### config.mk
export PLATFORM = asap7
export DESIGN_NAME = muxn_rr_stream
export DESIGN_NICKNAME = d
export VERILOG_FILES = /design/src/rtl/muxn_pkg.sv /design/src/rtl/muxn_rr_stream_rr_arbiter.sv /design/src/rtl/muxn_rr_stream.sv
export SDC_FILE = /design/constraint.sdc
export NUM_CORES = 1
export LEC_CHECK = 0
export BUFFER_PORTS_ARGS = -buffer_cell BUFx2_ASAP7_75t_R
export CORE_ASPECT_RATIO = 0.8
export CORE_MARGIN = 2.5
export CORE_UTILIZATION = 30
export CORNER = WC
export CTS_BUF_LIST = BUFx4_ASAP7_75t_R
export CTS_CLUSTER_SIZE = 12
export DETAILED_ROUTE_END_ITERATION = 8
export GPL_TIMING_DRIVEN = 0
export PLACE_DENSITY_LB_ADDON = 0.15
export SYNTH_ARGS = -nofsm -noshare
export SYNTH_HDL_FRONTEND = slang
export SYNTH_SLANG_ARGS = --single-unit
export TNS_END_PERCENT = 20
### constraint.sdc
# times in ps, capacitances in fF
create_clock -name clk -period 540 [get_ports clk]
set_input_delay 0 -clock clk [delete_from_list [all_inputs] [get_ports clk]]
set_output_delay 0 -clock clk [all_outputs]
set_load 0.5 [all_outputs]
### src/rtl/muxn_pkg.sv
`default_nettype none
// +----------------------------------------------------------------------------+
// | Module      : muxn_pkg                                                     |
// | Description : Shared mode encoding and limits for the N-channel selector. |
// | Revision    : 1.0 - initial release                                        |
// +----------------------------------------------------------------------------+
package muxn_pkg;

    typedef enum logic {
        MODE_FIXED = 1'b0,
        MODE_RR    = 1'b1
    } mux_mode_e;

    localparam int MAX_NCH = 16;

endpackage
`default_nettype wire

### src/rtl/muxn_rr_stream_rr_arbiter.sv
`default_nettype none
// +----------------------------------------------------------------------------+
// | Module      : rr_arbiter                                                   |
// | Description : Combinational rotate-scan arbiter starting after ptr.       |
// | Revision    : 1.0 - initial release                                        |
// +----------------------------------------------------------------------------+
module rr_arbiter
    import muxn_pkg::*;
#(
    parameter  int NCH  = 4,
    localparam int SELW = $clog2(NCH)
) (
    input  logic [NCH-1:0]  req,
    input  logic [SELW-1:0] ptr,
    input  logic            en,
    output logic            gnt_vld,
    output logic [SELW-1:0] gnt_idx
);

    localparam logic [SELW:0] c_nch = (SELW+1)'(NCH);

    logic [SELW:0] w_sum;

    // Scan ptr+1 .. ptr+NCH; the last step revisits ptr itself so a lone
    // requester keeps winning.
    always_comb begin
        gnt_vld = 1'b0;
        gnt_idx = '0;
        w_sum   = '0;
        for (int k = 1; k <= NCH; k++) begin
            w_sum = {1'b0, ptr} + (SELW+1)'(k);
            if (w_sum >= c_nch) begin
                w_sum = w_sum - c_nch;
            end
            if (en && !gnt_vld && req[w_sum[SELW-1:0]]) begin
                gnt_vld = 1'b1;
                gnt_idx = w_sum[SELW-1:0];
            end
        end
    end

endmodule
`default_nettype wire

### src/rtl/muxn_rr_stream.sv
`default_nettype none
// +----------------------------------------------------------------------------+
// | Module      : muxn_rr_stream                                               |
// | Description : N-channel valid/ready stream selector, fixed or round-robin.|
// | Revision    : 1.0 - initial release                                        |
// +----------------------------------------------------------------------------+
module muxn_rr_stream
    import muxn_pkg::*;
#(
    parameter  int WIDTH = 8,
    parameter  int NCH   = 4,
    localparam int SELW  = $clog2(NCH)
) (
    input  logic                      clk,
    input  logic                      rst_n,
    input  logic                      mode,
    input  logic [SELW-1:0]           sel,
    input  logic [NCH-1:0][WIDTH-1:0] in_data,
    input  logic [NCH-1:0]            in_valid,
    output logic [NCH-1:0]            in_ready,
    output logic [WIDTH-1:0]          out_data,
    output logic [SELW-1:0]           out_ch,
    output logic                      out_valid,
    input  logic                      out_ready
);

    localparam logic [SELW:0] c_nch = (SELW+1)'(NCH);

    logic [WIDTH-1:0]     r_out_data;
    logic [SELW-1:0]      r_out_ch;
    logic                 r_out_valid;
    logic [SELW-1:0]      r_ptr;

    logic                 w_load_ok;
    logic                 w_fixed_ok;
    logic [2**SELW-1:0]   w_valid_ext;
    logic                 w_rr_vld;
    logic [SELW-1:0]      w_rr_idx;
    logic                 w_gnt_vld;
    logic [SELW-1:0]      w_gnt_idx;
    logic [NCH-1:0]       w_ready;

    assign w_load_ok = !r_out_valid || out_ready;

    // Zero-extended so an out-of-range sel reads a 0 valid bit.
    always_comb begin
        w_valid_ext          = '0;
        w_valid_ext[NCH-1:0] = in_valid;
    end

    assign w_fixed_ok = ({1'b0, sel} < c_nch) && w_valid_ext[sel];

    rr_arbiter #(
        .NCH     (NCH)
    ) u_arb (
        .req     (in_valid),
        .ptr     (r_ptr),
        .en      (w_load_ok && (mode == MODE_RR)),
        .gnt_vld (w_rr_vld),
        .gnt_idx (w_rr_idx)
    );

    always_comb begin
        w_gnt_vld = 1'b0;
        w_gnt_idx = '0;
        if (mode == MODE_RR) begin
            w_gnt_vld = w_rr_vld;
            w_gnt_idx = w_rr_idx;
        end else if (w_load_ok && w_fixed_ok) begin
            w_gnt_vld = 1'b1;
            w_gnt_idx = sel;
        end
    end

    always_comb begin
        w_ready = '0;
        if (rst_n && w_gnt_vld) begin
            w_ready[w_gnt_idx] = 1'b1;
        end
    end

    always_ff @(posedge clk) begin
        if (!rst_n) begin
            r_out_valid <= 1'b0;
            r_out_data  <= '0;
            r_out_ch    <= '0;
            r_ptr       <= SELW'(NCH - 1);
        end else if (w_gnt_vld) begin
            r_out_valid <= 1'b1;
            r_out_data  <= in_data[w_gnt_idx];
            r_out_ch    <= w_gnt_idx;
            r_ptr       <= w_gnt_idx;
        end else if (out_ready) begin
            r_out_valid <= 1'b0;
        end
    end

    assign in_ready  = w_ready;
    assign out_data  = r_out_data;
    assign out_ch    = r_out_ch;
    assign out_valid = r_out_valid;

endmodule
`default_nettype wire

==> reports/qor.txt, run 1 <==
Status -> finished with violations
Failing checks -> setup timing
Clk root buf -> BUFx4
Full die area -> 172 sq um
HPWL Detailed -> 475 um
Leakage -> 331 nW
Critical path data arrival time -> 549 ps
FILL cells -> 353
Final ANT Viol Nets -> 0
Placed cells -> 274
DRC -> 0
Routed WL -> 579 um
Post-route setup TNS -> -46.1 ps
Startpoint Class -> flop
Peak VDD IR -> 1.38 mV
Htree depth -> 1
First-pass GRT wire length -> 875 um
Worst slew pin tran -> 85.8 ps
DR top layer -> M5
M2 WL -> 212 um
Yosys warns -> 1
Number of CTS-inserted buffers -> 3
Worst-path clk slew -> 26 ps
Post-route setup slack -> -9.49 ps
Count of final hold-check violations -> 0
Max cap viols -> 0
Reg-to-reg setup timing slack -> -6 ps
Die Y-Extent -> 12.2 um
Crit. Startpoint -> r_ptr[1]
Worst r2r src -> r_ptr[0]
WL M3 -> 212 um
RSZ-0062 raised after global routing -> true
Worst Setup End Kind -> primary output
Sequential share of the synthesized area -> 0.193
Fin cells -> 294
Hold path depth -> 4
Vias in the first global route -> 1681
Final Power -> 0.000175 W
Rows -> 26
Reg-to-Reg End -> out_data[6]
CTS tree -> built
Rel. slew slack -> 0.732
CORE AREA -> 63.3 sq um
Num ports -> 57
Final Critical Period -> 549 ps
DR WL M4 -> 73 um
Post-synth ARST share -> 0
Largest net degree at the start of global routing -> 11
Fmax -> 1820 MHz
Skew final -> 2.62 ps
Antenna fix cells -> 0
Grt total ovfl -> 0
Max clock buf depth -> 2
Flops & latches, synth -> 13
Most used DFF post-synth -> DFFHQNx1
Crit Path Class -> reg2out
Vias -> 1821
Post-Synthesis Cells -> 168
Crit-path max FO -> 8
Final setup violation count -> 9
Pwr Density -> 6410 nW/um^2
I/O Buffers -> 54
Max-slew violations -> 0
Synthesized cell area -> 19.7 sq um
DP Worst Slack -> -41.5 ps
Hold path start -> in_data[23]
Vias per cell -> 6.19
R2R depth -> 11
Syn Nets -> 210
Syn avg cell area -> 0.117 sq um
Hold Path Class -> in2reg
Share of layout cells above drive strength 1 -> 0.595
Worst skew pair latency -> 70 ps
Final Cycle Share -> 1.02
Cell variety after synth -> 33
Post-layout net count -> 285
CP Data Required Time -> 540 ps
Finished Cell Area -> 27.3 sq um
Starting density of the core -> 0.311
Die width -> 14.1 um
Area growth, synth to finish -> 38.4%
Post-DP Area -> 25.1 sq um
Gpl congestion -> 0.543
Hold path endpoint -> out_data[7]
GR Util All Layers -> 0.0396
Initial DRC Count -> 37
Drt first pass iters -> 3
WL/cell -> 1.97 um
# clock sinks -> 13
-- Yosys cell counts, types with 4 or more instances --
cell type | n | area share
OA211x2 | 7 | 0.041
AND2x2 | 19 | 0.084
AO22x1 | 5 | 0.033
NAND2x1 | 10 | 0.044
AO21x1 | 16 | 0.071
AO221x2 | 5 | 0.041
NOR3x1 | 4 | 0.033
OR3x1 | 6 | 0.027
NOR2x1 | 4 | 0.018
AND4x2 | 5 | 0.030
BUFx6f | 4 | 0.030
AND3x1 | 15 | 0.067
AO211x2 | 5 | 0.059
INVx1 | 21 | 0.047
DFFHQNx1 | 13 | 0.19
OA21x2 | 8 | 0.041
-- worst max-delay path by stage --
stage	endpoint	slack [ps]	depth (start not counted)
6_report	in_ready[1]	-9	9
4_1_cts	in_ready[1]	-12	9
3_5_place_dp	out_data[4]	-42	9
3_3_place_gp	out_data[4]	-46	9
5_1_grt	in_ready[1]	-25	9
2_1_floorplan	out_data[4]	-3	9
-- worst max-delay path: stages (launching register included) --
cell	delay, ps
DFFHQNx1	81
BUFx6f	39
AND2x4	31
AO21x2	46
OA21x2	39
OR5x2	101
NAND3x2	43
BUFx6f	35
AND3x1	36
BUFx3	26
-- area by class of cell --
type                    instances  area, sq um  share of cell area
flip-flops and latches         13         3.79               0.139
repair buffers                 70         5.32               0.195
clock buffers                   4        0.408              0.0150
inverters                      22         1.04              0.0380
well taps                      52         1.52              0.0556
plain buffers                   9         1.05              0.0385
multi-input cells             124         14.1               0.518
-- cells by family (layout without fill, tap and decap cells) --
| logic type | Yosys count | after routing | synth area share |
|---|---|---|---|
| flops | 13 | 13 | 0.193 |
| buf+inv | 31 | 105 | 0.101 |
| simple gates | 69 | 69 | 0.346 |
| compound gates | 54 | 54 | 0.352 |
| xor+xnor | 1 | 1 | 0.00815 |
-- power by group --
group | leakage, nW | internal (W) | total, W | switching, W
Combinational | 287 | 0.0000663 | 0.000119 | 0.0000524
Clock | 6.60 | 0.0000104 | 0.0000175 | 0.00000715
Sequential | 37.3 | 0.0000352 | 0.0000380 | 0.00000273
Total | 331 | 0.000112 | 0.000175 | 0.0000623
-- registers in the layout, indices dropped and copies added (netlist names) --
register	count
out_ch	2
out_data	8
r_ptr	2
out_valid	1
-- what timing repair did --
action                     in CTS  in global routing
setup buffers                  12                  1
gates resized for setup        11                  1
hold endpoints to repair        3                  0
pin swaps                       5                  2
setup endpoints to repair      12                 13
hold buffers                    3                  0
-- metal layers --
metal  vias up  GRT usage
M5           0     0.0324
M6           0          0
M7           -          0
M2         911     0.0829
M1         752          -
M3         116     0.0593
M4          42     0.0238
-- cell usage in the layout (no fill, tap or decap), drive strengths merged, types with 4 or more instances in the layout --
cell     n
AO22     5
OA21     8
AO211    5
AND2    20
BUF     83
OA211    7
OR3      6
AO21    17
NOR2     4
NAND2   10
AO221    5
AND3    15
NOR3     4
DFFHQN  13
INV     22
AND4     6
-- per-stage QoR --
step / util / hold WS, ps
floorplan: - / 32.2
global placement: 0.397 / 68.3
detailed placement: 0.397 / 69.1
CTS: 0.428 / 0.0976
global route: 0.430 / 0.835
finish: 0.430 / 1.09
Power figures use the tool's default switching activity.
==> inputs of run 2 (changes only) <==
--- a/config.mk
+++ b/config.mk
@@ -13,7 +13,6 @@
 export CTS_BUF_LIST = BUFx4_ASAP7_75t_R
 export CTS_CLUSTER_SIZE = 12
 export DETAILED_ROUTE_END_ITERATION = 8
-export GPL_TIMING_DRIVEN = 0
 export PLACE_DENSITY_LB_ADDON = 0.15
 export SYNTH_ARGS = -nofsm -noshare
 export SYNTH_HDL_FRONTEND = slang
==> run 2 against run 1 <==
Against the previous run:
- the run still ends with setup timing unresolved
- final cell count grew 3.4%
- total power grew 5.1%
- core utilization grew 1.3 points
- register-to-register slack lost 9.6 ps
- sequential share of layout area shrank 0.40 points
- worst hold slack gained 1.5 ps
- setup slack lost 6.8 ps
- critical endpoint is now in_ready[3]
- largest power group unchanged
==> reports/qor.txt, run 2 (synthesized netlist as in run 1, its figures left out) <==
Most frequent cells in the layout -> BUFx2 (70), INVx1 (20), AND2x2 (17)
Placed cells -> 289 (+5.5%)
Clock Power Share -> 0.097 (-0.003)
I/O Buffers -> 56 (+3.7%)
Largest net degree at the start of global routing -> 14 (+3)
Reg-to-reg setup timing slack -> -16 ps (-10 ps)
Peak VDD IR -> 1.27 mV (-7.9%)
GR Util All Layers -> 0.0406 (+0.00104)
M2 WL -> 227 um (+7.1%)
WL M3 -> 231 um (+9.0%)
Vias -> 1887 (+3.6%)
Internal power -> 0.000120 W (+6.8%)
Worst r2r src -> r_ptr[1]
Die Y-Extent -> 12.2 um (unchanged)
Hold path start -> in_data[14]
Fin cells -> 304 (+3.4%)
Worst slew pin tran -> 102 ps (+15.8 ps)
Final Cycle Share -> 1.03 (+0.0126)
Initial DRC Count -> 19 (-49%)
R2R depth -> 9 (-2)
# clock sinks -> 13 (unchanged)
Rows -> 26 (unchanged)
CP max stage cell -> DFFHQNx1
Full die area -> 172 sq um (unchanged)
Num ports -> 57 (unchanged)
Max reg flops -> 8 (unchanged)
DR WL M4 -> 72 um (-1.4%)
Skew final -> 2.59 ps (-0.0387 ps)
Vias in the first global route -> 1775 (+5.6%)
Max clock buf depth -> 2 (unchanged)
Worst skew pair latency -> 70 ps (about the same)
Count of final hold-check violations -> 0 (unchanged)
Worst-path clk slew -> 26 ps (about the same)
Share of layout cells above drive strength 1 -> 0.611 (+0.0161)
Hold_ws -> 2.60 ps (+1.51 ps)
CORE AREA -> 63.3 sq um (unchanged)
HPWL Detailed -> 511 um (+7.6%)
Pwr Density -> 6540 nW/um^2 (+2.1%)
Rel. slew slack -> 0.683 (-0.0493)
Crit-path max FO -> 6 (-2)
Final Critical Period -> 556 ps (+6.78 ps)
Final ANT Viol Nets -> 0 (unchanged)
Status -> finished with violations
CP Data Required Time -> 540 ps (about the same)
Hold Path Class -> in2reg
Vias per cell -> 6.21 (+0.22%)
Max cap viols -> 0 (unchanged)
Hold path endpoint -> out_data[6]
Die width -> 14.1 um (unchanged)
Routed WL -> 600 um (+3.6%)
Crit path cell chain -> BUFx3, OA211x2, AO21x1, OR5x2, NAND3x2, AND2x4, AND2x2, BUFx2
Antenna fix cells -> 0 (unchanged)
DRC -> 0 (unchanged)
Switching portion of total power -> 0.347 (-0.0101)
Number of CTS-inserted buffers -> 3 (unchanged)
Area growth, synth to finish -> 42.5%
Crit path buf inv count -> 2 (-1)
Starting density of the core -> 0.311 (unchanged)
Clk root buf -> BUFx4
Htree depth -> 1 (unchanged)
Crit-path max cell delay -> 108 ps (+7 ps)
RSZ-0062 raised after global routing -> true
First-pass GRT wire length -> 896 um (+2.4%)
Failing checks -> setup timing
Worst Setup End Kind -> primary output
Leakage -> 342 nW (+3.3%)
Final setup violation count -> 12 (+3)
CTS tree -> built
Max-slew violations -> 0 (unchanged)
Startpoint Class -> flop
Post-route setup slack -> -16.3 ps (-6.78 ps)
WL/cell -> 1.97 um (+0.22%)
Fmax -> 1800 MHz (-1.2%)
Reg-to-Reg End -> out_data[0]
Critical path data arrival time -> 556 ps (+7 ps)
CP top delay family -> simple AND/OR/NAND/NOR gates
Hold path depth -> 3 (-1)
Grt total ovfl -> 0 (unchanged)
Drt first pass iters -> 4 (+1)
Sw power -> 0.0000636 W (+2.2%)
Gpl congestion -> 0.551 (+1.5%)
Share of power burned in registers -> 0.210 (-0.008)
Post-layout net count -> 295 (+3.5%)
Crit Path Class -> reg2out
Most common cell after layout, fill and taps aside -> BUFx2
Gate power share -> 0.694 (+0.012)
==> run 2: worst max path at each step <==
stage | startpoint | to | cells after the start
after floorplan | r_ptr[0] | out_data[4] | 9
after global placement | r_ptr[1] | out_data[6] | 8
after detailed placement | r_ptr[1] | out_data[7] | 9
after CTS | r_ptr[1] | in_ready[1] | 8
after global routing | r_ptr[1] | in_ready[1] | 8
final | r_ptr[1] | in_ready[3] | 8
==> run 2: layout make-up <==
class | instances | area (sq um)
Inverter | 22 | 0.991
Sequential cell | 13 | 3.79
Timing Repair Buffer | 89 | 7.20
Tap cell | 52 | 1.52
Multi-Input combinational cell | 124 | 14.1
Clock buffer | 4 | 0.408
Fill cell | 342 | 35.3
==> run 2: power by group through the flow <==
| stage | clock, W | combinational [W] | sequential (W) |
|---|---|---|---|
| after floorplan | 0 | 0.0000844 | 0.0000390 |
| after global placement | 0 | 0.000115 | 0.0000394 |
| after detailed placement | 0 | 0.000114 | 0.0000393 |
| after CTS | 0.0000180 | 0.000128 | 0.0000385 |
| after global routing | 0.0000187 | 0.000134 | 0.0000389 |
| final | 0.0000177 | 0.000127 | 0.0000385 |
==> run 2: repair_timing <==
item                                   in CTS  in global routing
endpoints found under the hold margin       5                  0
setup buffers                               8                  0
setup endpoints to repair                  12                 13
resized for setup                          19                  2
hold buffers                                3                  0
pin swaps                                   7                  4
==> run 2: through the flow <==
step	area [sq um]	util	setup TNS, ps	power (W)	setup slack, ps
6_report	28.1	0.443	-164	0.000184	-16.3
5_1_grt	28.1	0.443	-340	0.000192	-31.5
4_1_cts	28.0	0.442	-176	0.000184	-19.2
3_5_place_dp	26.2	0.414	-69.5	0.000154	-12.4
3_3_place_gp	26.2	0.414	-51.0	0.000155	-10.4
2_1_floorplan	19.7	-	-16.6	0.000123	-3.43
==> run 2: layer usage <==
layer / up-vias / GRT usage / part of all wire
M7: - / 0 / 0
M6: 0 / 0 / 0
M5: 0 / 0.0277 / 0.11
M4: 45 / 0.0220 / 0.12
M3: 125 / 0.0665 / 0.39
M2: 945 / 0.0854 / 0.38
M1: 772 / - / -
==> run 2: tightest hold or removal path, cell delays in order <==
cell and delay [ps]:
BUFx2 23, AO21x1 29, AO221x2 41
==> inputs of run 3 (changes only) <==
--- a/config.mk
+++ b/config.mk
@@ -5,7 +5,6 @@
 export SDC_FILE = /design/constraint.sdc
 export NUM_CORES = 1
 export LEC_CHECK = 0
-export BUFFER_PORTS_ARGS = -buffer_cell BUFx2_ASAP7_75t_R
 export CORE_ASPECT_RATIO = 0.8
 export CORE_MARGIN = 2.5
 export CORE_UTILIZATION = 30
@@ -13,6 +12,7 @@
 export CTS_BUF_LIST = BUFx4_ASAP7_75t_R
 export CTS_CLUSTER_SIZE = 12
 export DETAILED_ROUTE_END_ITERATION = 8
+export DONT_BUFFER_PORTS = 1
 export PLACE_DENSITY_LB_ADDON = 0.15
 export SYNTH_ARGS = -nofsm -noshare
 export SYNTH_HDL_FRONTEND = slang
==> run 3 against run 2 <==
Against the previous run:
- the flow still finishes with violations (setup timing)
- critical path depth grew 2
- first-iteration DRC count grew to 3.6 times the previous value
- non-clock buffer count shrank 36
- core utilization shrank 4.6 points
- sequential power shrank 1%
- setup slack gained 9.2 ps
- routed wire length grew 1.0%
- via count shrank 6.0%
- worst hold slack lost 0.87 ps
- sequential share of layout area grew 1.6 points
- critical path type is now reg2reg
- critical endpoint is now out_data[2]
- largest cell class unchanged
==> reports/qor.txt, run 3 (synthesized netlist as in run 1, its figures left out) <==
Status -> finished with violations
Failing checks -> setup timing
Most frequent cells in the layout -> BUFx2 (39), INVx1 (20), AND2x2 (17)
Max clock buf depth -> 2 (unchanged)
Count of final hold-check violations -> 0 (unchanged)
RSZ-0062 raised after global routing -> true
Post-DP Area -> 22.3 sq um (-15%)
Rows -> 26 (unchanged)
Vias per cell -> 6.62 (+6.6%)
Share of layout cells above drive strength 1 -> 0.546 (-0.0648)
Area growth, synth to finish -> 27.8%
Crit-path max FO -> 9 (+3)
Final Cycle Share -> 1.01 (-0.0170)
Htree depth -> 1 (unchanged)
DRC -> 0 (unchanged)
DP Worst Slack -> -18.4 ps (-6.06 ps)
Final ANT Viol Nets -> 0 (unchanged)
Hold Path Class -> in2reg
Antenna fix cells -> 0 (unchanged)
Rel. slew slack -> 0.682 (-0.00122)
Die Y-Extent -> 12.2 um (unchanged)
Worst-path clk slew -> 26 ps (about the same)
Vias in the first global route -> 1705 (-3.9%)
Die width -> 14.1 um (unchanged)
Gpl congestion -> 0.562 (+2.0%)
CTS tree -> built
Full die area -> 172 sq um (unchanged)
Max reg flops -> 8 (unchanged)
Worst slew pin tran -> 102 ps (+0.392 ps)
Skew final -> 2.42 ps (-0.165 ps)
Crit path buf inv count -> 2 (unchanged)
Pwr Density -> 6700 nW/um^2 (+2.4%)
First-pass GRT wire length -> 901 um (+0.56%)
CP max stage cell -> OR5x2
Crit-path max cell delay -> 99 ps (-9 ps)
Most common cell after layout, fill and taps aside -> BUFx2
Routed WL -> 606 um (+1.0%)
Crit path cell chain -> BUFx6f, AND2x4, AO21x2, OA21x2, OR5x2, BUFx3, AND4x2, AO211x2, OA211x2, OA21x2
Post-route setup slack -> -7.11 ps (+9.17 ps)
CP Data Required Time -> 607 ps (+67 ps)
WL M3 -> 237 um (+2.6%)
Fmax -> 1830 MHz (+1.7%)
I/O Buffers -> 0 (-100%)
Num ports -> 57 (unchanged)
Clk root buf -> BUFx4
Final Power -> 0.000168 W (-8.2%)
Drt first pass iters -> 2 (-2)
Largest net degree at the start of global routing -> 14 (unchanged)
# clock sinks -> 13 (unchanged)
Initial DRC Count -> 69 (+50)
Final setup violation count -> 7 (-5)
Critical path data arrival time -> 614 ps (+57 ps)
CORE AREA -> 63.3 sq um (unchanged)
Crit Path Class -> reg2reg
HPWL Detailed -> 495 um (-3.2%)
CP most frequent cell -> OA21x2
Startpoint Class -> flop
GR Util All Layers -> 0.0416 (+0.00101)
Worst Setup End Kind -> flop
CP top delay family -> compound AO/OA/AOI/OAI gates
Vias -> 1773 (-6.0%)
Peak VDD IR -> 1.16 mV (-8.7%)
Max-slew violations -> 0 (unchanged)
Grt total ovfl -> 0 (unchanged)
Post-route setup TNS -> -20.2 ps (+144 ps)
WL/cell -> 2.26 um (+15%)
Number of CTS-inserted buffers -> 3 (unchanged)
DR WL M4 -> 91 um (+26%)
Leakage -> 291 nW (-15%)
Starting density of the core -> 0.311 (unchanged)
Max cap viols -> 0 (unchanged)
M2 WL -> 199 um (-12%)
Post-layout net count -> 259 (-12%)
Finished Cell Area -> 25.2 sq um (-10%)
Worst skew pair latency -> 69 ps (about the same)
Final Critical Period -> 547 ps (-9.17 ps)
==> run 3: worst register-to-register path, stage delays in order (launching register included) <==
cell and delay [ps]:
DFFHQNx1 92, BUFx6f 43, AND2x4 32, AO21x2 44
OA21x2 38, OR5x2 99, BUFx3 43, AND4x2 30
AO211x2 34, OA211x2 52, OA21x2 37
==> run 3: repair_timing <==
action,4_1_cts,5_1_grt
endpoints found under the hold margin,13,0
pin swaps,5,2
setup endpoints to repair,12,12
gates resized for setup,10,1
hold buffers,23,0
setup buffers,5,0
==> run 3: power breakdown <==
part / switching [W] / leakage, nW / internal [W] / total [W]
sequential: 0.00000285 / 37.3 / 0.0000352 / 0.0000381
combinational: 0.0000499 / 247 / 0.0000627 / 0.000113
clock: 0.00000709 / 6.60 / 0.0000104 / 0.0000174
total: 0.0000598 / 291 / 0.000108 / 0.000168
==> run 3: layer usage <==
| metal | track usage | share of wire | up-vias |
|---|---|---|---|
| M1 | - | - | 700 |
| M2 | 0.0785 | 0.33 | 894 |
| M3 | 0.0700 | 0.39 | 132 |
| M4 | 0.0296 | 0.15 | 47 |
| M5 | 0.0293 | 0.13 | 0 |
| M6 | 0 | 0 | 0 |
| M7 | 0 | 0 | - |
==> run 3: area by class of cell <==
type                    instances  area [sq um]
clock buffers                   4         0.408
fillers                       325          38.2
inverters                      22         0.991
multi-input cells             124          14.1
flip-flops and latches         13          3.79
well taps                      52          1.52
repair buffers                 53          4.30
==> run 3: final timing paths <==
path	endpoint	startpoint	cells past startpoint	slack, ps
setup / recovery	out_data[2]	r_ptr[1]	10	-7
hold / removal	out_data[6]	in_data[6]	3	2
setup reg to reg	out_data[2]	r_ptr[1]	10	-7
hold reg to reg	out_data[7]	out_data[7]	1	91
==> run 3: metrics by stage <==
step | hold slack, ps | cells | utilization
after floorplan | 32.2 | 168 | -
after global placement | 6.48 | 236 | 0.352
after detailed placement | 6.72 | 236 | 0.352
after CTS | 1.20 | 268 | 0.397
after global routing | 1.08 | 268 | 0.397
final | 1.73 | 268 | 0.397
